This design was run with a modified .lib file in place of the original IHP SG13G2 PDK's. Gate delays, capacitances and power were changed (see the excerpt below), so these are not the results of the original IHP SG13G2. The PDK's .lef, .gds and wire RC files are unchanged.

===== config.mk =====
export PLATFORM = ihp-sg13g2
export DESIGN_NAME = pht_update_sched
export DESIGN_NICKNAME = d
export VERILOG_FILES = /design/src/rtl/pht_update_sched_pkg.sv /design/src/rtl/pht_upd_fifo.sv /design/src/rtl/pht_update_sched.sv
export SDC_FILE = /design/constraint.sdc
export NUM_CORES = 1
export LEC_CHECK = 0
export BUFFER_PORTS_ARGS = -buffer_cell sg13g2_buf_2
export CAP_MARGIN = 10
export CORE_MARGIN = 20
export CORE_UTILIZATION = 58
export CTS_CLUSTER_DIAMETER = 150
export CTS_CLUSTER_SIZE = 8
export DETAILED_ROUTE_END_ITERATION = 8
export GPL_TIMING_DRIVEN = 0
export HOLD_SLACK_MARGIN = 0.15
export LIB_FILES = /design/modified/sg13g2_stdcell_typ_1p20V_25C.lib
export PLACE_DENSITY = 0.86
export REMOVE_ABC_BUFFERS = 1
export SLEW_MARGIN = 25
export SYNTH_ARGS = -nofsm -noshare
export SYNTH_HDL_FRONTEND = slang
export SYNTH_SLANG_ARGS = --single-unit

===== constraint.sdc =====
create_clock -name clk -period 0.8 [get_ports clk]
set_input_delay 0 -clock clk [delete_from_list [all_inputs] [get_ports clk]]
set_output_delay 0 -clock clk [all_outputs]
set_load 0.01 [all_outputs]

===== src/rtl/pht_update_sched_pkg.sv =====
// Shared constants and types for the PHT update scheduler.
//   GSH_PHT_SEL      : PHT index width (2^GSH_PHT_SEL two-bit counters)
//   PHT_FIFO_DEPTH   : default number of buffered update entries
//   PHT_SCRUB_PASSES : default number of full PHT sweeps per scrub
package pht_update_sched_pkg;

  localparam int GSH_PHT_SEL      = 10;
  localparam int PHT_FIFO_DEPTH   = 4;
  localparam int PHT_SCRUB_PASSES = 3;

  typedef enum logic {
    ST_SCRUB = 1'b0,
    ST_RUN   = 1'b1
  } sched_state_t;

  typedef struct packed {
    logic                   cond;
    logic [GSH_PHT_SEL-1:0] ent;
  } pht_upd_t;

endpackage


===== src/rtl/pht_upd_fifo.sv =====
// Two-write / one-read FIFO of {cond, ent} PHT update entries.
//   clk, reset          : clock, asynchronous active-low reset
//   i_wr0_en/i_wr0_data : first write port (lands first in FIFO order)
//   i_wr1_en/i_wr1_data : second write port (lands after port 0 when both write)
//   i_rd_en             : pop the head entry
//   o_rd_data           : current head entry
//   o_count             : occupancy
// The caller guarantees no overflow/underflow; pointers wrap modulo DEPTH.
module pht_upd_fifo
  import pht_update_sched_pkg::*;
#(
  parameter int DEPTH = PHT_FIFO_DEPTH
) (
  input  logic                     clk,
  input  logic                     reset,
  input  logic                     i_wr0_en,
  input  pht_upd_t                 i_wr0_data,
  input  logic                     i_wr1_en,
  input  pht_upd_t                 i_wr1_data,
  input  logic                     i_rd_en,
  output pht_upd_t                 o_rd_data,
  output logic [$clog2(DEPTH):0]   o_count
);

  localparam int PW = $clog2(DEPTH);
  localparam int CW = PW + 1;

  pht_upd_t        r_mem [DEPTH];
  logic [PW-1:0]   r_wptr;
  logic [PW-1:0]   r_rptr;
  logic [CW-1:0]   r_count;
  logic [PW-1:0]   w_wptr_p1;

  assign w_wptr_p1 = r_wptr + PW'(1);

  // When only port 1 writes it takes the current write slot.
  always_ff @(posedge clk) begin
    if (i_wr0_en) r_mem[r_wptr] <= i_wr0_data;
    if (i_wr1_en) r_mem[i_wr0_en ? w_wptr_p1 : r_wptr] <= i_wr1_data;
  end

  always_ff @(posedge clk or negedge reset) begin
    if (!reset) begin
      r_wptr  <= '0;
      r_rptr  <= '0;
      r_count <= '0;
    end else begin
      r_wptr  <= r_wptr + PW'(i_wr0_en) + PW'(i_wr1_en);
      r_rptr  <= r_rptr + PW'(i_rd_en);
      r_count <= r_count + CW'(i_wr0_en) + CW'(i_wr1_en) - CW'(i_rd_en);
    end
  end

  assign o_rd_data = r_mem[r_rptr];
  assign o_count   = r_count;

endmodule


===== src/rtl/pht_update_sched.sv =====
// PHT update scheduler: scrubs the gshare PHT to all-zero counters after
// reset or on request, then drains buffered branch-resolution updates from
// two branch units into the PHT write port, one per cycle.
//   clk, reset                          : clock, asynchronous active-low reset
//   req{0,1}_valid/_cond/_ent/_ready    : update request handshakes
//   scrub_req                           : pulse to start a scrub (ignored in SCRUB)
//   pht_we/pht_wcond/pht_went           : registered PHT write port
//   scrub_busy                          : high while scrubbing
//   fifo_count                          : buffered entry count
//
// state    | meaning
// ST_SCRUB | writing not-taken to every PHT index, SCRUB_PASSES sweeps
// ST_RUN   | accepting requests and draining the FIFO
module pht_update_sched
  import pht_update_sched_pkg::*;
#(
  parameter int FIFO_DEPTH   = PHT_FIFO_DEPTH,
  parameter int SCRUB_PASSES = PHT_SCRUB_PASSES
) (
  input  logic                          clk,
  input  logic                          reset,
  input  logic                          req0_valid,
  input  logic                          req0_cond,
  input  logic [GSH_PHT_SEL-1:0]        req0_ent,
  output logic                          req0_ready,
  input  logic                          req1_valid,
  input  logic                          req1_cond,
  input  logic [GSH_PHT_SEL-1:0]        req1_ent,
  output logic                          req1_ready,
  input  logic                          scrub_req,
  output logic                          pht_we,
  output logic                          pht_wcond,
  output logic [GSH_PHT_SEL-1:0]        pht_went,
  output logic                          scrub_busy,
  output logic [$clog2(FIFO_DEPTH):0]   fifo_count
);

  localparam int CW  = $clog2(FIFO_DEPTH) + 1;
  localparam int PCW = $clog2(SCRUB_PASSES + 1);

  sched_state_t           r_state;
  sched_state_t           w_state_nxt;
  logic [GSH_PHT_SEL-1:0] r_scrub_addr;
  logic [PCW-1:0]         r_pass_cnt;
  logic                   r_pht_we;
  logic                   r_pht_wcond;
  logic [GSH_PHT_SEL-1:0] r_pht_went;
  logic [CW-1:0]          w_count;
  pht_upd_t               w_head;
  logic                   w_scrub_done;
  logic                   w_scrub_wr;
  logic                   w_deq;
  logic                   w_acc0;
  logic                   w_acc1;

  // The last sweep's final write has already been issued once the pass count
  // reaches SCRUB_PASSES; the following edge leaves SCRUB.
  assign w_scrub_done = (r_pass_cnt == PCW'(SCRUB_PASSES));
  assign w_scrub_wr   = (r_state == ST_SCRUB) && !w_scrub_done;

  always_comb begin
    w_state_nxt = r_state;
    w_deq       = 1'b0;
    req0_ready  = 1'b0;
    req1_ready  = 1'b0;
    case (r_state)
      ST_SCRUB: begin
        if (w_scrub_done) w_state_nxt = ST_RUN;
      end
      ST_RUN: begin
        // Ready looks only at the registered count, never at this cycle's dequeue.
        req0_ready = (w_count <  CW'(FIFO_DEPTH));
        req1_ready = (w_count <= CW'(FIFO_DEPTH - 2));
        if (scrub_req) w_state_nxt = ST_SCRUB;
        else           w_deq       = (w_count != '0);
      end
      default: w_state_nxt = ST_SCRUB;
    endcase
  end

  assign w_acc0 = req0_valid && req0_ready;
  assign w_acc1 = req1_valid && req1_ready;

  always_ff @(posedge clk or negedge reset) begin
    if (!reset) r_state <= ST_SCRUB;
    else        r_state <= w_state_nxt;
  end

  always_ff @(posedge clk or negedge reset) begin
    if (!reset) begin
      r_scrub_addr <= '0;
      r_pass_cnt   <= '0;
    end else if ((r_state == ST_RUN) && scrub_req) begin
      r_scrub_addr <= '0;
      r_pass_cnt   <= '0;
    end else if (w_scrub_wr) begin
      r_scrub_addr <= r_scrub_addr + GSH_PHT_SEL'(1);
      if (&r_scrub_addr) r_pass_cnt <= r_pass_cnt + PCW'(1);
    end
  end

  // wcond/went hold their last values whenever no write is issued.
  always_ff @(posedge clk or negedge reset) begin
    if (!reset) begin
      r_pht_we    <= 1'b0;
      r_pht_wcond <= 1'b0;
      r_pht_went  <= '0;
    end else if (w_scrub_wr) begin
      r_pht_we    <= 1'b1;
      r_pht_wcond <= 1'b0;
      r_pht_went  <= r_scrub_addr;
    end else if (w_deq) begin
      r_pht_we    <= 1'b1;
      r_pht_wcond <= w_head.cond;
      r_pht_went  <= w_head.ent;
    end else begin
      r_pht_we    <= 1'b0;
    end
  end

  pht_upd_fifo #(
    .DEPTH (FIFO_DEPTH)
  ) u_fifo (
    .clk        (clk),
    .reset      (reset),
    .i_wr0_en   (w_acc0),
    .i_wr0_data ('{cond: req0_cond, ent: req0_ent}),
    .i_wr1_en   (w_acc1),
    .i_wr1_data ('{cond: req1_cond, ent: req1_ent}),
    .i_rd_en    (w_deq),
    .o_rd_data  (w_head),
    .o_count    (w_count)
  );

  assign pht_we     = r_pht_we;
  assign pht_wcond  = r_pht_wcond;
  assign pht_went   = r_pht_went;
  assign scrub_busy = (r_state == ST_SCRUB);
  assign fifo_count = w_count;

endmodule


===== ihp-sg13g2_excerpts/config.mk =====
# Excerpt of ihp-sg13g2/config.mk
# The design's config.mk overrides what is set with ?=.
export DONT_USE_CELLS += \
sg13g2_lgcp_1 \
sg13g2_sighold \
sg13g2_slgcp_1 \
sg13g2_dfrbp_2
export CORE_MARGIN ?= 17.5
export PLACE_DENSITY ?= 0.65
export MIN_ROUTING_LAYER    ?= Metal2
export MAX_ROUTING_LAYER    ?= Metal5

===== ihp-sg13g2_excerpts/tech.lef =====
# Excerpt of ihp-sg13g2/lef/sg13g2_tech.lef
LAYER Metal2
  TYPE ROUTING ;
  DIRECTION VERTICAL ;
  PITCH 0.48 ;
  WIDTH 0.20 ;
END Metal2
LAYER Metal3
  TYPE ROUTING ;
  DIRECTION HORIZONTAL ;
  PITCH 0.42 ;
  WIDTH 0.20 ;
END Metal3
LAYER Metal4
  TYPE ROUTING ;
  DIRECTION VERTICAL ;
  PITCH 0.48 ;
  WIDTH 0.20 ;
END Metal4
LAYER Metal5
  TYPE ROUTING ;
  DIRECTION HORIZONTAL ;
  PITCH 0.42 ;
  WIDTH 0.20 ;
END Metal5
# Excerpt of ihp-sg13g2/lef/sg13g2_stdcell.lef
SITE CoreSite
  CLASS CORE ;
  SIZE 0.48 BY 3.78 ;
END CoreSite

===== ihp-sg13g2_excerpts/setRC.tcl =====
# Excerpt of ihp-sg13g2/setRC.tcl
# kohm/um and pF/um, for estimates until the routed wires are extracted.
set_layer_rc -layer Metal2 -resistance 2.53519E-03 -capacitance 1.69121E-04
set_layer_rc -layer Metal3 -resistance 1.54329E-03 -capacitance 1.82832E-04
set_layer_rc -layer Metal4 -resistance 6.31424E-04 -capacitance 1.66454E-04
set_layer_rc -layer Metal5 -resistance 6.84051E-04 -capacitance 8.57431E-05
set_wire_rc -signal -resistance 2.07259E-03 -capacitance 1.73072E-04
set_wire_rc -clock -resistance 2.48603E-03 -capacitance 1.44812E-04

===== ihp-sg13g2_excerpts/modified/cells.lib =====
/* Modified .lib (not the original IHP SG13G2 values) */
/* Excerpt of the modified library that the flow read. It holds, for a selection of cell families,
   the type with the most instances after synthesis of the first run. Some cells of the worst setup
   path after synthesis of the first run are included. Delay tables are given for some arcs of that
   path, cut to the rows and columns near its slews and loads. Where several tables fit an arc's
   edges, the slowest sets its delay; tables that set no delay on this path are left out. Further
   tables are examples, with their first few index points only. Other cells, attributes and tables
   are omitted. */
/* /design/modified/sg13g2_stdcell_typ_1p20V_25C.lib (modified) */
library (sg13g2_stdcell_typ_1p20V_25C) {
  delay_model : table_lookup;
  capacitive_load_unit (1,pf);
  leakage_power_unit : "1pW";
  time_unit : "1ns";
  voltage_unit : "1V";
  input_threshold_pct_fall : 50;
  input_threshold_pct_rise : 50;
  nom_voltage : 1.2;
  output_threshold_pct_fall : 50;
  output_threshold_pct_rise : 50;
  slew_lower_threshold_pct_fall : 20;
  slew_lower_threshold_pct_rise : 20;
  slew_upper_threshold_pct_fall : 80;
  slew_upper_threshold_pct_rise : 80;
  power_lut_template (POWER_7x7ds1) {
    variable_1 : input_transition_time;
    variable_2 : total_output_net_capacitance;
  }
  lu_table_template (TIMING_DELAY_7x7ds1) {
    variable_1 : input_net_transition;
    variable_2 : total_output_net_capacitance;
  }
  power_lut_template (passive_POWER_7x1ds1) {
    variable_1 : input_transition_time;
  }
  cell (sg13g2_a22oi_1) {
    area : 10.8486;
    cell_leakage_power : 161.083;
    pin (Y) {
      direction : "output";
      function : "!((A1*A2)+(B1*B2))";
      timing () {
        related_pin : "A1";
        timing_sense : negative_unate;
        timing_type : combinational;
        cell_rise (TIMING_DELAY_7x7ds1) {
          index_1 ("0.0186, 0.0966");
          index_2 ("0.001, 0.0234");
          values ( \
            "0.052453, 0.179983", \
            "0.0795672, 0.21229" \
          );
        }
      }
      internal_power () {
        related_pin : "B2";
        rise_power (POWER_7x7ds1) {
          index_1 ("0.0186, 0.0966");
          index_2 ("0.001, 0.0234, 0.039");
          values ( \
            "0.0034367, 0.00376122, 0.00374556", \
            "0.00308501, 0.00346092, 0.00354116" \
          );
        }
      }
    }
    pin (A1) {
      direction : "input";
      capacitance : 0.00319672;
      rise_capacitance : 0.00317299;
      fall_capacitance : 0.00322045;
    }
    pin (A2) {
      direction : "input";
      capacitance : 0.00318856;
      rise_capacitance : 0.00324147;
      fall_capacitance : 0.00313566;
    }
    pin (B1) {
      direction : "input";
      capacitance : 0.00312901;
      rise_capacitance : 0.0032703;
      fall_capacitance : 0.00298772;
    }
    pin (B2) {
      direction : "input";
      capacitance : 0.00310585;
      rise_capacitance : 0.00317115;
      fall_capacitance : 0.00304056;
    }
  }
  cell (sg13g2_and2_1) {
    area : 9.072;
    cell_leakage_power : 121.097;
    pin (X) {
      direction : "output";
      function : "(A*B)";
      timing () {
        related_pin : "A";
        timing_sense : positive_unate;
        timing_type : combinational;
        cell_rise (TIMING_DELAY_7x7ds1) {
          index_1 ("0.0186, 0.0966");
          index_2 ("0.001, 0.0234");
          values ( \
            "0.0477342, 0.097259", \
            "0.0709108, 0.121136" \
          );
        }
      }
    }
    pin (A) {
      direction : "input";
      capacitance : 0.00195777;
      rise_capacitance : 0.00195916;
      fall_capacitance : 0.00195637;
    }
    pin (B) {
      direction : "input";
      capacitance : 0.00195281;
      rise_capacitance : 0.00199391;
      fall_capacitance : 0.00191171;
    }
  }
  cell (sg13g2_buf_1) {
    area : 7.2576;
    cell_leakage_power : 98.1821;
    pin (X) {
      direction : "output";
      function : "A";
    }
    pin (A) {
      direction : "input";
      capacitance : 0.00210495;
      rise_capacitance : 0.00213224;
      fall_capacitance : 0.00207767;
    }
  }
  cell (sg13g2_buf_8) {
    area : 23.5872;
    pin (X) {
      direction : "output";
      function : "A";
      timing () {
        related_pin : "A";
        timing_sense : positive_unate;
        timing_type : combinational;
        cell_rise (TIMING_DELAY_7x7ds1) {
          index_1 ("0.0186, 0.0966");
          index_2 ("0.001, 0.1872, 0.312");
          values ( \
            "0.0335222, 0.0772266, 0.103547", \
            "0.0562071, 0.100617, 0.126848" \
          );
        }
      }
    }
    pin (A) {
      direction : "input";
      capacitance : 0.00796618;
      rise_capacitance : 0.00809923;
      fall_capacitance : 0.00783313;
    }
  }
  cell (sg13g2_dfrbpq_1) {
    area : 48.9888;
    cell_leakage_power : 561.568;
    pin (Q) {
      direction : "output";
      function : "IQ";
      timing () {
        related_pin : "CLK";
        timing_sense : non_unate;
        timing_type : rising_edge;
        cell_rise (TIMING_DELAY_7x7ds1) {
          index_1 ("0.0186, 0.0966");
          index_2 ("0.001, 0.0234");
          values ( \
            "0.090661, 0.128502", \
            "0.112452, 0.150627" \
          );
        }
      }
    }
    pin (CLK) {
      direction : "input";
      capacitance : 0.00210496;
      rise_capacitance : 0.00225671;
      fall_capacitance : 0.00192791;
      internal_power () {
        rise_power (passive_POWER_7x1ds1) {
          index_1 ("0.0186, 0.0966");
          values ( \
            "0.00740136, 0.00714254" \
          );
        }
      }
    }
    pin (D) {
      direction : "input";
      capacitance : 0.00107891;
      rise_capacitance : 0.00107124;
      fall_capacitance : 0.00108659;
    }
    pin (RESET_B) {
      direction : "input";
      capacitance : 0.00386586;
      rise_capacitance : 0.00387341;
      fall_capacitance : 0.00385957;
    }
    ff (IQ,IQN) {
      clear : "RESET_B'";
      clocked_on : "CLK";
      next_state : "D";
    }
  }
  cell (sg13g2_inv_1) {
    area : 5.4432;
    cell_leakage_power : 83.1642;
    pin (Y) {
      direction : "output";
      function : "!(A)";
      timing () {
        related_pin : "A";
        timing_sense : negative_unate;
        timing_type : combinational;
        cell_rise (TIMING_DELAY_7x7ds1) {
          index_1 ("0.0186, 0.0966");
          index_2 ("0.001, 0.0234");
          values ( \
            "0.0193308, 0.0798031", \
            "0.0374434, 0.119736" \
          );
        }
      }
    }
    pin (A) {
      direction : "input";
      capacitance : 0.00318287;
      rise_capacitance : 0.00324031;
      fall_capacitance : 0.00312544;
    }
  }
  cell (sg13g2_mux2_1) {
    area : 18.144;
    cell_leakage_power : 165.047;
    pin (X) {
      direction : "output";
      function : "(!S*A0)+(S*A1)";
      timing () {
        related_pin : "S";
        timing_sense : negative_unate;
        timing_type : combinational;
        when : "(A0 * !A1)";
        cell_fall (TIMING_DELAY_7x7ds1) {
          index_1 ("0.0186, 0.0966");
          index_2 ("0.001, 0.0234");
          values ( \
            "0.1095, 0.1617", \
            "0.135874, 0.188018" \
          );
        }
      }
      internal_power () {
        related_pin : "S";
        rise_power (POWER_7x7ds1) {
          index_1 ("0.0186, 0.0966");
          index_2 ("0.001, 0.0234");
          values ( \
            "0.00943984, 0.00983566", \
            "0.00934485, 0.0097206" \
          );
        }
      }
    }
    pin (A0) {
      direction : "input";
      capacitance : 0.00272494;
      rise_capacitance : 0.00276655;
      fall_capacitance : 0.00268332;
    }
    pin (A1) {
      direction : "input";
      capacitance : 0.00282692;
      rise_capacitance : 0.00286836;
      fall_capacitance : 0.00278547;
    }
    pin (S) {
      direction : "input";
      capacitance : 0.0049493;
      rise_capacitance : 0.00499466;
      fall_capacitance : 0.00490395;
    }
  }
  cell (sg13g2_nand2_1) {
    area : 7.2576;
    cell_leakage_power : 49.5598;
    pin (Y) {
      direction : "output";
      function : "!(A*B)";
    }
    pin (A) {
      direction : "input";
      capacitance : 0.00274163;
      rise_capacitance : 0.00278126;
      fall_capacitance : 0.00270201;
    }
    pin (B) {
      direction : "input";
      capacitance : 0.00282921;
      rise_capacitance : 0.00294123;
      fall_capacitance : 0.00271719;
    }
  }
  cell (sg13g2_nand3_1) {
    area : 9.072;
    pin (Y) {
      direction : "output";
      function : "!(A*B*C)";
      timing () {
        related_pin : "B";
        timing_sense : negative_unate;
        timing_type : combinational;
        cell_fall (TIMING_DELAY_7x7ds1) {
          index_1 ("0.0966, 0.174");
          index_2 ("0.001, 0.0234");
          values ( \
            "0.0531316, 0.149454", \
            "0.0646127, 0.170589" \
          );
        }
      }
    }
    pin (A) {
      direction : "input";
      capacitance : 0.00273578;
      rise_capacitance : 0.00276995;
      fall_capacitance : 0.00270161;
    }
    pin (B) {
      direction : "input";
      capacitance : 0.00285902;
      rise_capacitance : 0.00295916;
      fall_capacitance : 0.00275887;
    }
    pin (C) {
      direction : "input";
      capacitance : 0.00283021;
      rise_capacitance : 0.00294524;
      fall_capacitance : 0.00271519;
    }
  }
  cell (sg13g2_nor2_1) {
    area : 7.2576;
    cell_leakage_power : 52.2418;
    pin (Y) {
      direction : "output";
      function : "!(A+B)";
      timing () {
        related_pin : "A";
        timing_sense : negative_unate;
        timing_type : combinational;
        cell_rise (TIMING_DELAY_7x7ds1) {
          index_1 ("0.0186, 0.0966, 0.174");
          index_2 ("0.001, 0.0234");
          values ( \
            "0.0310414, 0.127959", \
            "0.0485518, 0.15099", \
            "0.0580663, 0.171085" \
          );
        }
      }
    }
    pin (A) {
      direction : "input";
      capacitance : 0.00261498;
      rise_capacitance : 0.00259047;
      fall_capacitance : 0.00263949;
    }
    pin (B) {
      direction : "input";
      capacitance : 0.00251039;
      rise_capacitance : 0.00257378;
      fall_capacitance : 0.00244699;
    }
  }
  cell (sg13g2_o21ai_1) {
    area : 9.072;
    cell_leakage_power : 158.3;
    pin (Y) {
      direction : "output";
      function : "!((A1+A2)*B1)";
      timing () {
        related_pin : "A1";
        timing_sense : negative_unate;
        timing_type : combinational;
        cell_rise (TIMING_DELAY_7x7ds1) {
          index_1 ("0.0186, 0.0966");
          index_2 ("0.001, 0.0234, 0.039");
          values ( \
            "0.0614942, 0.205737, 0.304505", \
            "0.0877204, 0.235549, 0.334578" \
          );
        }
      }
    }
    pin (A1) {
      direction : "input";
      capacitance : 0.00350641;
      rise_capacitance : 0.00360275;
      fall_capacitance : 0.00341008;
    }
    pin (A2) {
      direction : "input";
      capacitance : 0.00347422;
      rise_capacitance : 0.00366864;
      fall_capacitance : 0.00327981;
    }
    pin (B1) {
      direction : "input";
      capacitance : 0.00333802;
      rise_capacitance : 0.0034316;
      fall_capacitance : 0.00324443;
    }
  }
  cell (sg13g2_or2_1) {
    area : 9.072;
    cell_leakage_power : 97.6607;
    pin (X) {
      direction : "output";
      function : "(A+B)";
      timing () {
        related_pin : "A";
        timing_sense : positive_unate;
        timing_type : combinational;
        cell_rise (TIMING_DELAY_7x7ds1) {
          index_1 ("0.0186, 0.0966");
          index_2 ("0.001, 0.0234");
          values ( \
            "0.0315654, 0.068511", \
            "0.052377, 0.0896157" \
          );
        }
      }
    }
    pin (A) {
      direction : "input";
      capacitance : 0.00266625;
      rise_capacitance : 0.00265604;
      fall_capacitance : 0.00267645;
    }
    pin (B) {
      direction : "input";
      capacitance : 0.00248089;
      rise_capacitance : 0.00253688;
      fall_capacitance : 0.00242489;
    }
  }
  cell (sg13g2_tiehi) {
    area : 7.2576;
    cell_leakage_power : 73.7439;
    pin (L_HI) {
      direction : "output";
      function : "1";
    }
  }
  cell (sg13g2_xnor2_1) {
    area : 14.5152;
    cell_leakage_power : 208.401;
    pin (Y) {
      direction : "output";
      function : "!(A^B)";
      timing () {
        related_pin : "A";
        timing_sense : non_unate;
        timing_type : combinational;
        cell_rise (TIMING_DELAY_7x7ds1) {
          index_1 ("0.0186, 0.0966");
          index_2 ("0.001, 0.0234");
          values ( \
            "0.041885, 0.14354", \
            "0.0630921, 0.168309" \
          );
        }
      }
    }
    pin (A) {
      direction : "input";
      capacitance : 0.00483474;
      rise_capacitance : 0.00486328;
      fall_capacitance : 0.0048062;
    }
    pin (B) {
      direction : "input";
      capacitance : 0.00437595;
      rise_capacitance : 0.00439426;
      fall_capacitance : 0.00435763;
    }
  }
}

# results with the modified .lib
After elaboration in Yosys (flattened, before gate mapping)
Memories as Yosys holds them, arrays and structs flattened.
Cells that the tools add are included.
{ "classes": {"reduce_logical": 11, "muxes": 23, "n_lt_le_gt_ge": 2, "bitwise_logic": 1, "n_addsub": 9, "n_eq_ne": 1} }
{ "op_table": {"columns": ["op", "count"], "rows": [
  ["$mux 10", 4],
  ["$mux 1", 14],
  ["$add 10x1->10 const B", 1],
  ["$reduce_and 10->1", 1],
  ["$mux 2", 4],
  ["$add 2x1->2", 3],
  ["$add 3x1->3", 2],
  ["$reduce_bool 2->1", 3],
  ["$add 2x1->2 const B", 2],
  ["$logic_and 1x1->1", 4],
  ["$le 3x2->1 const B", 1],
  ["$lt 3x3->1 const B", 1],
  ["$reduce_bool 3->1", 1],
  ["$sub 3x1->3", 1],
  ["$eq 2x2->1 const B", 1],
  ["$pmux 1 s2", 1],
  ["$reduce_and 2->1", 1],
  ["$logic_not 1->1", 1],
  ["$not 1->1", 1]
]} }
{ "word_totals": {"mem_bits_rw": 44, "register_bits": 32, "n_memories": 1, "elab_cells": 57, "inputBits": 27} }
{ "memory_table": {"columns": ["name", "words", "width", "read_ports", "rd_clocked_by_memory_dff", "wr", "line", "rtl"], "rows": [
  ["u_fifo.r_mem", 4, 11, 1, 0, 2, "pht_upd_fifo.sv:28", "pht_upd_t r_mem [DEPTH];"]
]} }

Depth between registers and ports, before layout
Gate-level depths: netlist of the first run.
{ "depth": {"depth_word": 6, "depth_mapped": 7, "depth_no_buf": 6} }

Hierarchy
A second synthesis of the first run with hierarchy kept.
{ "hier_totals": {"cells_unflattened": 420, "area_unflattened_um2": 7192.8} }
{ "modules_own_cells": {"columns": ["module", "seq_area_each_um2", "area_per_inst_um2", "instances", "cells_per_inst"], "rows": [
  ["pht_upd_fifo", 2498.4, 4934.1, 1, 289],
  ["pht_update_sched", 1224.7, 2258.6, 1, 131]
]} }

Worst setup path before layout of the first run
Ideal clock, no wire load.
{ "synth_timing": {"kind": "register -> register", "start": "register r_state", "end": "memory u_fifo.r_mem[1][10] (netlist name)", "path_slack_ns": 0.016, "t_arrival_ns": 0.715, "path_stages_with_launch": 8, "setup_time_ns": 0.069, "t_required_ns": 0.731, "path_cell_list": "dfrbpq_1 -> buf_8 -> nor2b_2 -> nand3_1 -> nor2_1 -> buf_4 -> mux2_1 -> mux2_1"} }
{ "synth_rtl": {"columns": ["element", "line", "rtl"], "rows": [
  ["start, declared", "pht_update_sched.sv:41", "sched_state_t r_state;"],
  ["start signal, assigned", "pht_update_sched.sv:86", "else r_state <= w_state_nxt;"],
  ["end, declared", "pht_upd_fifo.sv:28", null]
]} }

Use of the excerpt's cells after synthesis of the first run
{ "synth_cells_by_type": {"columns": ["cell", "count", "area_um2"], "rows": [
  ["dfrbpq_1", 76, 3723.1],
  ["mux2_1", 46, 834.6],
  ["o21ai_1", 37, 335.7],
  ["inv_1", 37, 201.4],
  ["a22oi_1", 31, 336.3],
  ["nand2_1", 27, 196.0],
  ["nand3_1", 16, 145.2],
  ["buf_1", 10, 72.6],
  ["nor2_1", 9, 65.3],
  ["xnor2_1", 6, 87.1],
  ["or2_1", 4, 36.3],
  ["and2_1", 3, 27.2],
  ["buf_8", 1, 23.6],
  ["tiehi", 1, 7.3],
  ["types not in the excerpt (15)", 61, 934.4],
  ["total", 365, 7026.0]
]} }

Worst setup path after synthesis of the first run, arc by arc
Ideal clock, no wire load.
{ "synth_launch": {"kind": "register -> register", "launch_clk_at_ns": 0.0000} }
{ "synth_path_arcs": {"columns": ["cell", "arc", "edge_in_out", "input_transition_ns", "fanout", "output_load_pF", "arc_delay_ns"], "rows": [
  ["dfrbpq_1", "CLK->Q", "rise->rise", 0.0000, 1, 0.0081, 0.0974],
  ["buf_8", "A->X", "rise->rise", 0.0258, 9, 0.0250, 0.0412],
  ["nor2b_2", "B_N->Y", "rise->rise", 0.0158, 8, 0.0288, 0.1180],
  ["nand3_1", "B->Y", "rise->fall", 0.1023, 4, 0.0108, 0.0966],
  ["nor2_1", "A->Y", "fall->rise", 0.0792, 2, 0.0086, 0.0789],
  ["buf_4", "A->X", "rise->rise", 0.0690, 10, 0.0500, 0.0829],
  ["mux2_1", "S->X", "rise->fall", 0.0401, 1, 0.0027, 0.1207],
  ["mux2_1", "A0->X", "fall->fall", 0.0268, 1, 0.0011, 0.0796]
]} }
{ "synth_capture": {"t_arrival_ns": 0.7154, "t_required_ns": 0.7310, "path_slack_ns": 0.0156} }

# results with the modified .lib
==> results of run 1 <==
-- final timing paths --
kind,depth (start not counted),endpoint
setup / recovery,9,u_fifo.r_mem[1][0]$_DFFE_PP_
min in group asynchronous,3,r_scrub_addr[4]$_DFFE_PN0P_
hold reg to reg,2,pht_went[3]$_DFFE_PN0P_
hold / removal,2,pht_went[3]$_DFFE_PN0P_
setup reg to reg,9,u_fifo.r_mem[1][0]$_DFFE_PP_
max in group asynchronous,5,pht_went[6]$_DFFE_PN0P_
-- registers in the layout (all words and copies together) (netlist names) --
name	flops
u_fifo.r_mem	44
pht_went	10
r_scrub_addr	10
u_fifo.o_count	3
r_pass_cnt	2
u_fifo.r_rptr	2
u_fifo.r_wptr	2
pht_wcond	1
pht_we	1
r_state	1
-- layout make-up --
type | count | area [sq um] | area share, %
tie | 44 | 319 | 3.50
multi-input combinational | 229 | 2940 | 32.2
clock buffer | 21 | 421 | 4.61
timing repair buffer | 139 | 1520 | 16.7
inverter | 37 | 201 | 2.21
sequential | 76 | 3730 | 40.9
-- per-layer routing --
layer	vias to the layer above	global-route usage [%]
Metal2	1642	23.5
Metal3	199	13.0
Metal1	1672	-
Metal4	2	1.52
Metal5	-	0
-- cell usage after synthesis (all sizes together) --
cell / count / area, sq um
xor2: 3 / 43.5
nand4: 3 / 32.7
and4: 2 / 29.0
nand3: 16 / 145
nor3: 3 / 27.2
and2: 3 / 27.2
o21ai: 37 / 336
xnor2: 6 / 87.1
nor2: 11 / 87.1
tiehi: 1 / 7.26
or2: 4 / 36.3
dfrbpq: 76 / 3720
a221oi: 1 / 14.5
mux2: 46 / 835
a22oi: 31 / 336
nand2b: 7 / 63.5
a21o: 1 / 12.7
buf: 22 / 207
nor4: 1 / 10.9
mux4: 11 / 419
nor2b: 3 / 30.8
inv: 37 / 201
nand2: 27 / 196
a21oi: 13 / 118
-- stage by stage --
step | setup slack, ns | cells | power (mW) | util, %
after floorplan | -0.200 | 386 | 7.58 | -
after global placement | -0.455 | 430 | 8.33 | 65.0
after detailed placement | -0.353 | 463 | 8.59 | 67.1
after CTS | 0.000999 | 528 | 11.0 | 76.9
after global routing | -0.0508 | 546 | 11.6 | 78.8
final | -0.0241 | 546 | 11.1 | 78.8
-- logic make-up after synthesis --
family                 after synthesis  synth area share (%)
AND/OR/NAND/NOR                     80                  9.76
other                                1                 0.103
flip-flops                          76                  53.0
AO/OA/AOI/OAI                       83                  11.6
buffers and inverters               59                  5.81
multiplexers                        57                  17.8
XOR/XNOR                             9                  1.86
-- tightest hold or removal path, delay by kind of cell, from the launching register on --
kind,cells,cell delay (ns)
flip-flops,1,0.11
AND/OR/NAND/NOR,2,0.04
-- power groups by stage --
stage / Combinational, mW / Sequential [mW] / Clock [mW]
final: 3.35 / 5.60 / 2.15
after global routing: 3.62 / 5.71 / 2.31
after CTS: 3.22 / 5.57 / 2.16
after detailed placement: 3.02 / 5.57 / 0
after global placement: 2.60 / 5.74 / 0
after floorplan: 2.01 / 5.57 / 0
-- placed cells by master (no fill, tap or decap), types with 4 or more instances in the layout --
cell / instances
dfrbpq_1: 72
buf_2: 53
buf_1: 48
mux2_1: 46
tiehi: 44
inv_1: 37
o21ai_1: 37
a22oi_1: 31
dlygate4sd3_1: 27
nand2_1: 25
buf_8: 23
nand3_1: 16
a21oi_1: 12
mux4_1: 11
buf_4: 9
nand2b_1: 7
nor2_1: 7
xnor2_1: 6
nor2_2: 4
dfrbpq_2: 4
-- timing repair --
| item | CTS | global route |
|---|---|---|
| pin swaps | 6 | 13 |
| hold buffers | 27 | 0 |
| endpoints found under the setup margin | 59 | 55 |
| setup buffers | 17 | 19 |
| gates resized for setup | 40 | 16 |
| endpoints found under the hold margin | 84 | 0 |
==> run metrics, run 1 <==
Comb power frac 30.2%; total wire length 15600 um; ANT nets after route 0; failing checks fanout limit, setup timing; CTS Root Cell buf_4; # rows 28; die area 0.0225 sq mm; final number of max-transition violations 0; largest delay contributor family on the critical path buffers and inverters; Design Area, Final 0.00913 sq mm; WS Path Type in2reg; first-pass GRT wire length 22600 um; Max Clock Skew 0.00355 ns; core area 0.0116 sq mm; First-pass DRT Iterations 4; drt drc 0; layout filler cell count ~400; clk buf depth 2; # port buffers between 40 and 50; GRT overflow 0; Pint 8.07 mW; Syn Inst Count 365; Hold Crit Class reg2reg; Sequential Power Share 50.5%; LEAKAGE 260 nW; Post-DP Area 0.00777 sq mm; Setup crit end kind flip-flop; detailed-route vias per instance about 6.4; Yosys reg bits 76; Max Cap Violations 0; worst vdd ir 0.0111 V; setup ws final -0.0241 ns; All-Layer GR Usage 9.14%; Setup violations, final 6; slowest stage cell, crit path dlygate4sd3_1; Final TNS setup -0.0512 ns; Starting DRT DRC Count 257; Initial Utilization 60.7%; io pins 45; pin count of the biggest net entering global routing 17; CP Max Fanout 8; number of distinct library cells after synthesis 29; DR top layer Metal5; Critical Path Max Stage Delay 0.21 ns; Metal3 WL 6230 um; Avg Inst Size Synth 19.3 sq um; Switching Share 27.3%; achievable frequency roughly 1.2 GHz; Startpoint Class primary input; Final Cycle Share 103%; die width 150 um; Psw approximately 3.0 mW; hold path start r_scrub_addr[3]$_DFFE_PN0P_; Routed Metal2 length 8110 um; DP HPWL just over 10000 um; Post-Syn Area 0.00703 sq mm; later-pin clock latency in the skew report between 0.15 and 0.2 ns; register area share after synthesis between 50% and 60%; reg-to-reg slack, setup -0.01 ns; H-tree depth 4; Tapcells 0; layout cell share with drive strength beyond 1 19.0%; Worst EP required 0.91 ns; Num CTS Buffers 17; arrival time of the worst setup path between 0.9 and 1 ns; clock power share 19.3%; Worst Setup SP req0_valid; Clock Sinks between 70 and 80; CP dominant cell by count mux2_1; DR vias 3515; RSZ-0062 raised after global routing yes; CTS tree built; Buf+Inv Stages, Crit Path 4; initial antenna violation count 0; Die Span Y 150 um; wire per inst 28.6 um; Cell Chain, Critical Path dlygate4sd3_1 -> buf_2 -> buf_1 -> xor2_1 -> nand2_1 -> nor2_2 -> buf_8 -> mux2_1 -> mux2_1; number of max-fanout violations in the final report 1; worst rel slew slack 91.5%; Worst Tran Pin Value 0.214 ns; vias in the first global route 3332; Nets between 500 and 600; DR WL Metal4 1270 um; worst reg2reg startpoint r_state$_DFF_PN0_; pwr/cell area 1220 mW/mm^2; hold slack about 0.18 ns; status complete, but fails checks; Routability Congestion 0.491; post-layout minimum cycle time 0.824 ns; Reg clk slew, reported paths ~0.02 ns; ANT cells 0; YS warnings 1; Fin. Hold Viols 0; Area Growth Syn to Fin 30.0%
No activity file was read; power rests on OpenSTA's default activity.
==> run 2: changes to the inputs <==
- CAP_MARGIN: 10 -> 30
- TNS_END_PERCENT: not set -> 50
# results with the modified .lib
==> run 2 against run 1 <==
  * The run still ends with fanout limit, setup timing unresolved
  * Global-route usage increased by 0.16 points
  * Hold slack gained 0.0022 ns
  * First-iteration DRC count down 18%
  * Sequential share of layout area rose by 0.23 points
  * Clock skew is 0.00068 ns higher
  * Worst setup slack improved by 0.0088 ns
  * Largest power group unchanged
  * Sequential power hardly changed
  * Wire length down 0.48%
  * Total power barely moved
  * Register-to-register slack about the same
  * Core utilization shrank 0.44 points
  * Maximum frequency grew 1.1%
==> run metrics, run 2 (synthesized netlist as in run 1, its figures left out) <==
failing checks fanout limit, setup timing; number of cells after detailed placement 463 (unchanged); CTS Root Cell buf_4; worst rel slew slack 91.3% (-0.14 points); pin count of the biggest net entering global routing 17 (unchanged); worst vdd ir 0.0155 V (+40%); drt drc 0 (unchanged); DR vias 3469 (-1.3%); hold slack 0.178 ns (+0.00223 ns); Reg clk slew, reported paths 0.02 ns (about the same); First-pass DRT Iterations 4 (unchanged); wire per inst 28.9 um (+1.0%); first-pass GRT wire length 22900 um (+1.3%); Sequential Power Share 50.5% (about the same); Nets 563 (-1.4%); io pins 45 (unchanged); Psw 3.03 mW (about the same); ANT cells 0 (unchanged); pwr/cell area 1220 mW/mm^2 (+0.47%); Layout Cells excl Fill 538 (-1.5%); initial antenna violation count 0 (unchanged); Setup crit end kind flip-flop; largest register by flop count u_fifo.r_mem; Tapcells 0 (unchanged); RSZ-0062 raised after global routing yes; commonest cells after routing, fill and taps aside 72 x dfrbpq_1, 55 x buf_2, 46 x mux2_1; Design Area, Final 0.00908 sq mm (-0.56%); vias in the first global route 3319 (-0.39%); Max Clock Skew 0.00424 ns (+0.000683 ns); Routability Congestion 0.491 (unchanged); layout cell share with drive strength beyond 1 19.7% (+0.65 points); Comb power frac 30.2% (about the same); final number of max-transition violations 0 (unchanged); number of max-fanout violations in the final report 1 (unchanged); Final Cycle Share 102% (-1.1 points); die width 150 um (unchanged); Final TNS setup -0.0858 ns (-0.0346 ns); Startpoint Class primary input; detailed-route vias per instance 6.45 (+0.16%); setup ws final -0.0153 ns (+0.00880 ns); Initial Utilization 60.7% (unchanged); later-pin clock latency in the skew report 0.18 ns (about the same); clk buf depth 2 (unchanged); WS Path Type in2reg; DP HPWL 10400 um (unchanged); Fin. Hold Viols 0 (unchanged); Worst EP required 0.91 ns (about the same); Post-DP Area 0.00777 sq mm (unchanged); clock power share 19.3% (about the same); Pint 8.06 mW (about the same); Area Growth Syn to Fin 29.2%; Largest register FFs 44 (unchanged); Num CTS Buffers 17 (unchanged); die area 0.0225 sq mm (unchanged); CP Max Fanout 8 (unchanged); LEAKAGE 265 nW (+1.8%); core area 0.0116 sq mm (unchanged); # port buffers 44 (unchanged); All-Layer GR Usage 9.30% (+0.16 points); GRT overflow 0 (unchanged); H-tree depth 4 (unchanged); Switching Share 27.3% (about the same); achievable frequency 1.23 GHz (+1.1%); post-layout minimum cycle time 0.815 ns (-0.00880 ns); Setup violations, final 10 (+4); arrival time of the worst setup path 0.93 ns (about the same); most common library cell in the layout ignoring fill and taps dfrbpq_1; CTS tree built; # rows 28 (unchanged); Max Cap Violations 0 (unchanged); Worst Tran Pin Value 0.217 ns (+0.00343 ns); Hold Crit Class reg2reg; total wire length 15600 um (-0.48%); ANT nets after route 0 (unchanged); Starting DRT DRC Count 212 (-18%); Clock Sinks 76 (unchanged); Die Span Y 150 um (unchanged); status complete, but fails checks
-- run 2: layout make-up --
class	instances	area, sq um
clock buffer	21	421
timing repair buffer	131	1470
tie	44	319
fill	406	2500
inverter	37	203
sequential	76	3730
multi-input combinational	229	2940
-- run 2: worst max-delay path: stages --
cell and delay, ns:
dlygate4sd3_1 0.21, buf_2 0.05, buf_1 0.10, xor2_1 0.14, nand2_1 0.07, nor2_2 0.08
buf_8 0.06, mux2_1 0.13, mux2_1 0.09
-- run 2: worst paths after layout --
check                      slack [ns]                            to  cells after the start                         from
min reg2reg                      0.18       pht_went[3]$_DFFE_PN0P_                      2  r_scrub_addr[3]$_DFFE_PN0P_
max                             -0.02  u_fifo.r_mem[1][0]$_DFFE_PP_                      9                   req0_valid
max reg2reg                     -0.01  u_fifo.r_mem[1][0]$_DFFE_PP_                      9            r_state$_DFF_PN0_
min                              0.18       pht_went[3]$_DFFE_PN0P_                      2  r_scrub_addr[3]$_DFFE_PN0P_
max in group asynchronous        0.31   r_scrub_addr[9]$_DFFE_PN0P_                      5                        reset
min in group asynchronous        0.22   r_scrub_addr[4]$_DFFE_PN0P_                      3                        reset
-- run 2: metal layers --
metal	GRT usage, %	up-vias	wire length [um]
Metal1	-	1664	-
Metal2	24.2	1593	7950
Metal3	13.1	201	6060
Metal4	1.46	11	1450
Metal5	0	-	86
-- run 2: power groups by stage --
stage,sequential (mW),combinational [mW],clock (mW)
3_3_place_gp,5.74,2.60,0
6_report,5.60,3.35,2.14
4_1_cts,5.57,3.22,2.16
5_1_grt,5.71,3.63,2.31
3_5_place_dp,5.57,3.02,0
2_1_floorplan,5.57,2.01,0
-- run 2: repair_timing --
action / 4_1_cts / 5_1_grt
setup endpoints to repair: 59 / 56
endpoints found under the hold margin: 84 / 4
hold buffers: 26 / 1
pin swaps: 6 / 12
setup buffers: 17 / 10
cloned: 0 / 0
gates resized for setup: 36 / 24
-- run 2: through the flow --
stage	worst slack (ns)	utilization, %	total power, mW
6_report	-0.0153	78.4	11.1
5_1_grt	-0.0567	78.4	11.6
4_1_cts	-0.00270	76.6	10.9
3_5_place_dp	-0.353	67.1	8.59
3_3_place_gp	-0.455	65.0	8.33
2_1_floorplan	-0.200	-	7.58
==> run 3: changes to the inputs <==
- ABC_AREA: not set -> 1
- CORE_UTILIZATION: 58 -> 59
- PLACE_DENSITY: 0.86 -> 0.87
# results with the modified .lib
==> run 3 against run 2 <==
  * The run still ends with fanout limit, setup timing unresolved
  * Final cell count rose by 28%
  * Sequential share of layout area fell by 2.6 points
  * Hold slack got worse by 0.014 ns
  * Core utilization rose by 3.5 points
  * Register-to-register slack got worse by 0.03 ns
  * Area after synthesis rose by 5.6%
  * Synthesized cell count rose by 37%
  * Die area rose by 2.8%
==> run metrics, run 3 <==
status complete, but fails checks; failing checks fanout limit, setup timing; Area Growth Syn to Fin 30.6%; Final Cycle Share 105% (+3.3 points); Starting DRT DRC Count 332 (+57%); GRT overflow 0 (unchanged); Top FF cell, synth dfrbpq_1; most common library cell in the layout ignoring fill and taps nand2_1; Nets 716 (+27%); final core utilization 81.9% (+3.5 points); YS warnings 1 (unchanged); pin count of the biggest net entering global routing 17 (unchanged); Worst Tran Pin Value 0.198 ns (-0.0195 ns); achievable frequency 1.19 GHz (-3.1%); Largest register FFs 44 (unchanged); WS Path Type reg2reg; # port buffers 44 (unchanged); layout filler cell count 419 (+3.2%); later-pin clock latency in the skew report 0.19 ns (about the same); Tapcells 0 (unchanged); Comb power frac 5.3% (-25 points); commonest cells after routing, fill and taps aside 144 x nand2_1, 74 x dfrbpq_1, 59 x buf_2; largest cells by area after synthesis dfrbpq_1 50%, nand2_1 15%, o21ai_1 6.0%; Pint 4.79 mW (-41%); setup ws final -0.0417 ns (-0.0264 ns); clock power share 36.9% (+18 points); Startpoint Class flip-flop; die area 0.0231 sq mm (+2.8%); initial antenna violation count 0 (unchanged); Max Clock Skew 0.0104 ns (+0.00614 ns); Clock Sinks 76 (unchanged); most numerous cell in the Yosys netlist nand2_1; total power 5.87 mW (-47%); ANT cells 0 (unchanged); wire per inst 27.2 um (-6.0%); Switching Share 18.5% (-8.9 points); Synth area leader dfrbpq_1; largest register by flop count u_fifo.r_mem; CTS Root Cell buf_4; Initial Utilization 62.7% (+2.0 points); # rows 28 (unchanged); Num CTS Buffers 17 (unchanged); first-pass GRT wire length 25800 um (+13%); detailed-route vias per instance 6.36 (-1.4%); All-Layer GR Usage 9.91% (+0.60 points); final number of max-transition violations 0 (unchanged); core area 0.0118 sq mm (+2.2%); Max Cap Violations 0 (unchanged); pwr/cell area 606 mW/mm^2 (-50%); RSZ-0062 raised after global routing yes; Routability Congestion 0.514 (+4.7%); Psw 1.09 mW (-64%); Syn Inst Count 500 (+37%); total wire length 18800 um (+21%); Reg clk slew, reported paths 0.02 ns (about the same); Post-synth top cells 154 x nand2_1, 76 x dfrbpq_1, 49 x o21ai_1, 42 x inv_1, 27 x nand3_1; Setup crit end kind flip-flop; vias in the first global route 3934 (+19%); LEAKAGE 234 nW (-12%); H-tree depth 4 (unchanged); Worst EP required 0.91 ns (about the same); Sequential Power Share 57.8% (+7.3 points); Post-Syn Area 0.00742 sq mm (+5.6%); arrival time of the worst setup path 0.95 ns (+0.02 ns); CP Max Fanout 6 (-2); hold slack 0.164 ns (-0.0139 ns); CTS tree built; die width 152 um (+1.4%); Avg Inst Size Synth 14.8 sq um (-23%); io pins 45 (unchanged); worst rel slew slack 92.1% (+0.78 points); Yosys reg bits 76 (unchanged); worst vdd ir 0.0136 V (-12%); drt drc 0 (unchanged); Hold Crit Class reg2reg; area of the multi-input gates 0.00324 sq mm (+10%); First-pass DRT Iterations 4 (unchanged); Fin. Hold Viols 0 (unchanged); Die Span Y 152 um (+1.4%); DP HPWL 11800 um (+13%); layout cell share with drive strength beyond 1 22.3% (+2.6 points); clk buf depth 2 (unchanged); ANT nets after route 0 (unchanged); DR vias 4394 (+27%); Setup violations, final 10 (unchanged); post-layout minimum cycle time 0.842 ns (+0.0264 ns); FF/Latch Area 0.00373 sq mm (about the same); register area share after synthesis 50.2% (-2.8 points); number of max-fanout violations in the final report 1 (unchanged); share of Yosys cell area claimed by the top area cell type 50.2% (-2.8 points); number of distinct library cells after synthesis 31 (+6.9%)
## run 3: changes by cell type in the layout (fill, tap and decap cells not counted), sizes merged, moves of 7 or more
cell,change
inv,+7
nand2,+141
buf,+21
o21ai,+12
nand3,+11
mux2,-39
mux4,-11
nor2,+23
a22oi,-9
## run 3: timing repair
action	CTS	global route
hold buffers	27	0
setup endpoints to repair	63	63
hold endpoints to repair	89	0
pin swaps	8	26
setup buffers	14	32
resized for setup	31	56
## run 3: per-layer routing
| metal | GRT usage, % | share of wire [%] | wire (um) |
|---|---|---|---|
| Metal5 | 0 | 0.72 | 136 |
| Metal4 | 0.688 | 12 | 2290 |
| Metal3 | 14.3 | 39 | 7260 |
| Metal2 | 26.2 | 48 | 9100 |
## run 3: cells by family after synthesis
group           share of synthesized area, %
buf+inv                                 7.17
compound gates                          11.9
xor+xnor                                1.76
mux                                     1.71
simple gates                            27.2
other cells                           0.0978
flops                                   50.2
## run 3: layout make-up
type	instances	area share, %
Sequential cell	76	38.5
Multi-Input combinational cell	354	33.4
Timing Repair Buffer	152	17.8
Clock buffer	21	4.34
Tie cell	44	3.29
Inverter	44	2.66
## run 3: power groups by stage
stage	logic [mW]	registers, mW	clock network (mW)
finish	0.313	3.39	2.17
global route	0.340	3.39	2.29
CTS	0.290	3.39	2.15
detailed placement	0.222	3.40	0
global placement	0.186	3.42	0
floorplan	0.0934	3.41	0
## run 3: final timing paths
path | to | cells past startpoint | slack, ns | startpoint
worst max-delay path | u_fifo.r_mem[0][9]$_DFFE_PP_ | 10 | -0.04 | r_state$_DFF_PN0_
worst min-delay path | u_fifo.r_mem[2][10]$_DFFE_PP_ | 2 | 0.16 | u_fifo.r_mem[2][10]$_DFFE_PP_
worst max register to register | u_fifo.r_mem[0][9]$_DFFE_PP_ | 10 | -0.04 | r_state$_DFF_PN0_
worst min register to register | u_fifo.r_mem[2][10]$_DFFE_PP_ | 2 | 0.16 | u_fifo.r_mem[2][10]$_DFFE_PP_
max in group asynchronous | r_pass_cnt[0]$_DFFE_PN0P_ | 5 | 0.34 | reset
min in group asynchronous | r_scrub_addr[9]$_DFFE_PN0P_ | 3 | 0.20 | reset
## run 3: through the flow
step | setup slack (ns) | std cells | setup TNS [ns] | area, sq um
after global placement | -0.525 | 562 | -23.11 | 7850
final | -0.0417 | 691 | -0.176 | 9690
after floorplan | -0.197 | 518 | -5.74 | 7450
after CTS | -0.0171 | 665 | -0.0428 | 9220
after detailed placement | -0.288 | 604 | -10.0 | 8160
after global routing | -0.0995 | 691 | -1.89 | 9690
## run 3: critical path, stage by stage (launching register included)
cell and delay, ns:
dfrbpq_2 0.12, inv_8 0.03, nor2_2 0.07, nand2_2 0.05, nor2b_2 0.06, buf_2 0.05, xnor2_1 0.07, nor2_2 0.05
buf_8 0.05, a22oi_1 0.14, nand2_1 0.07
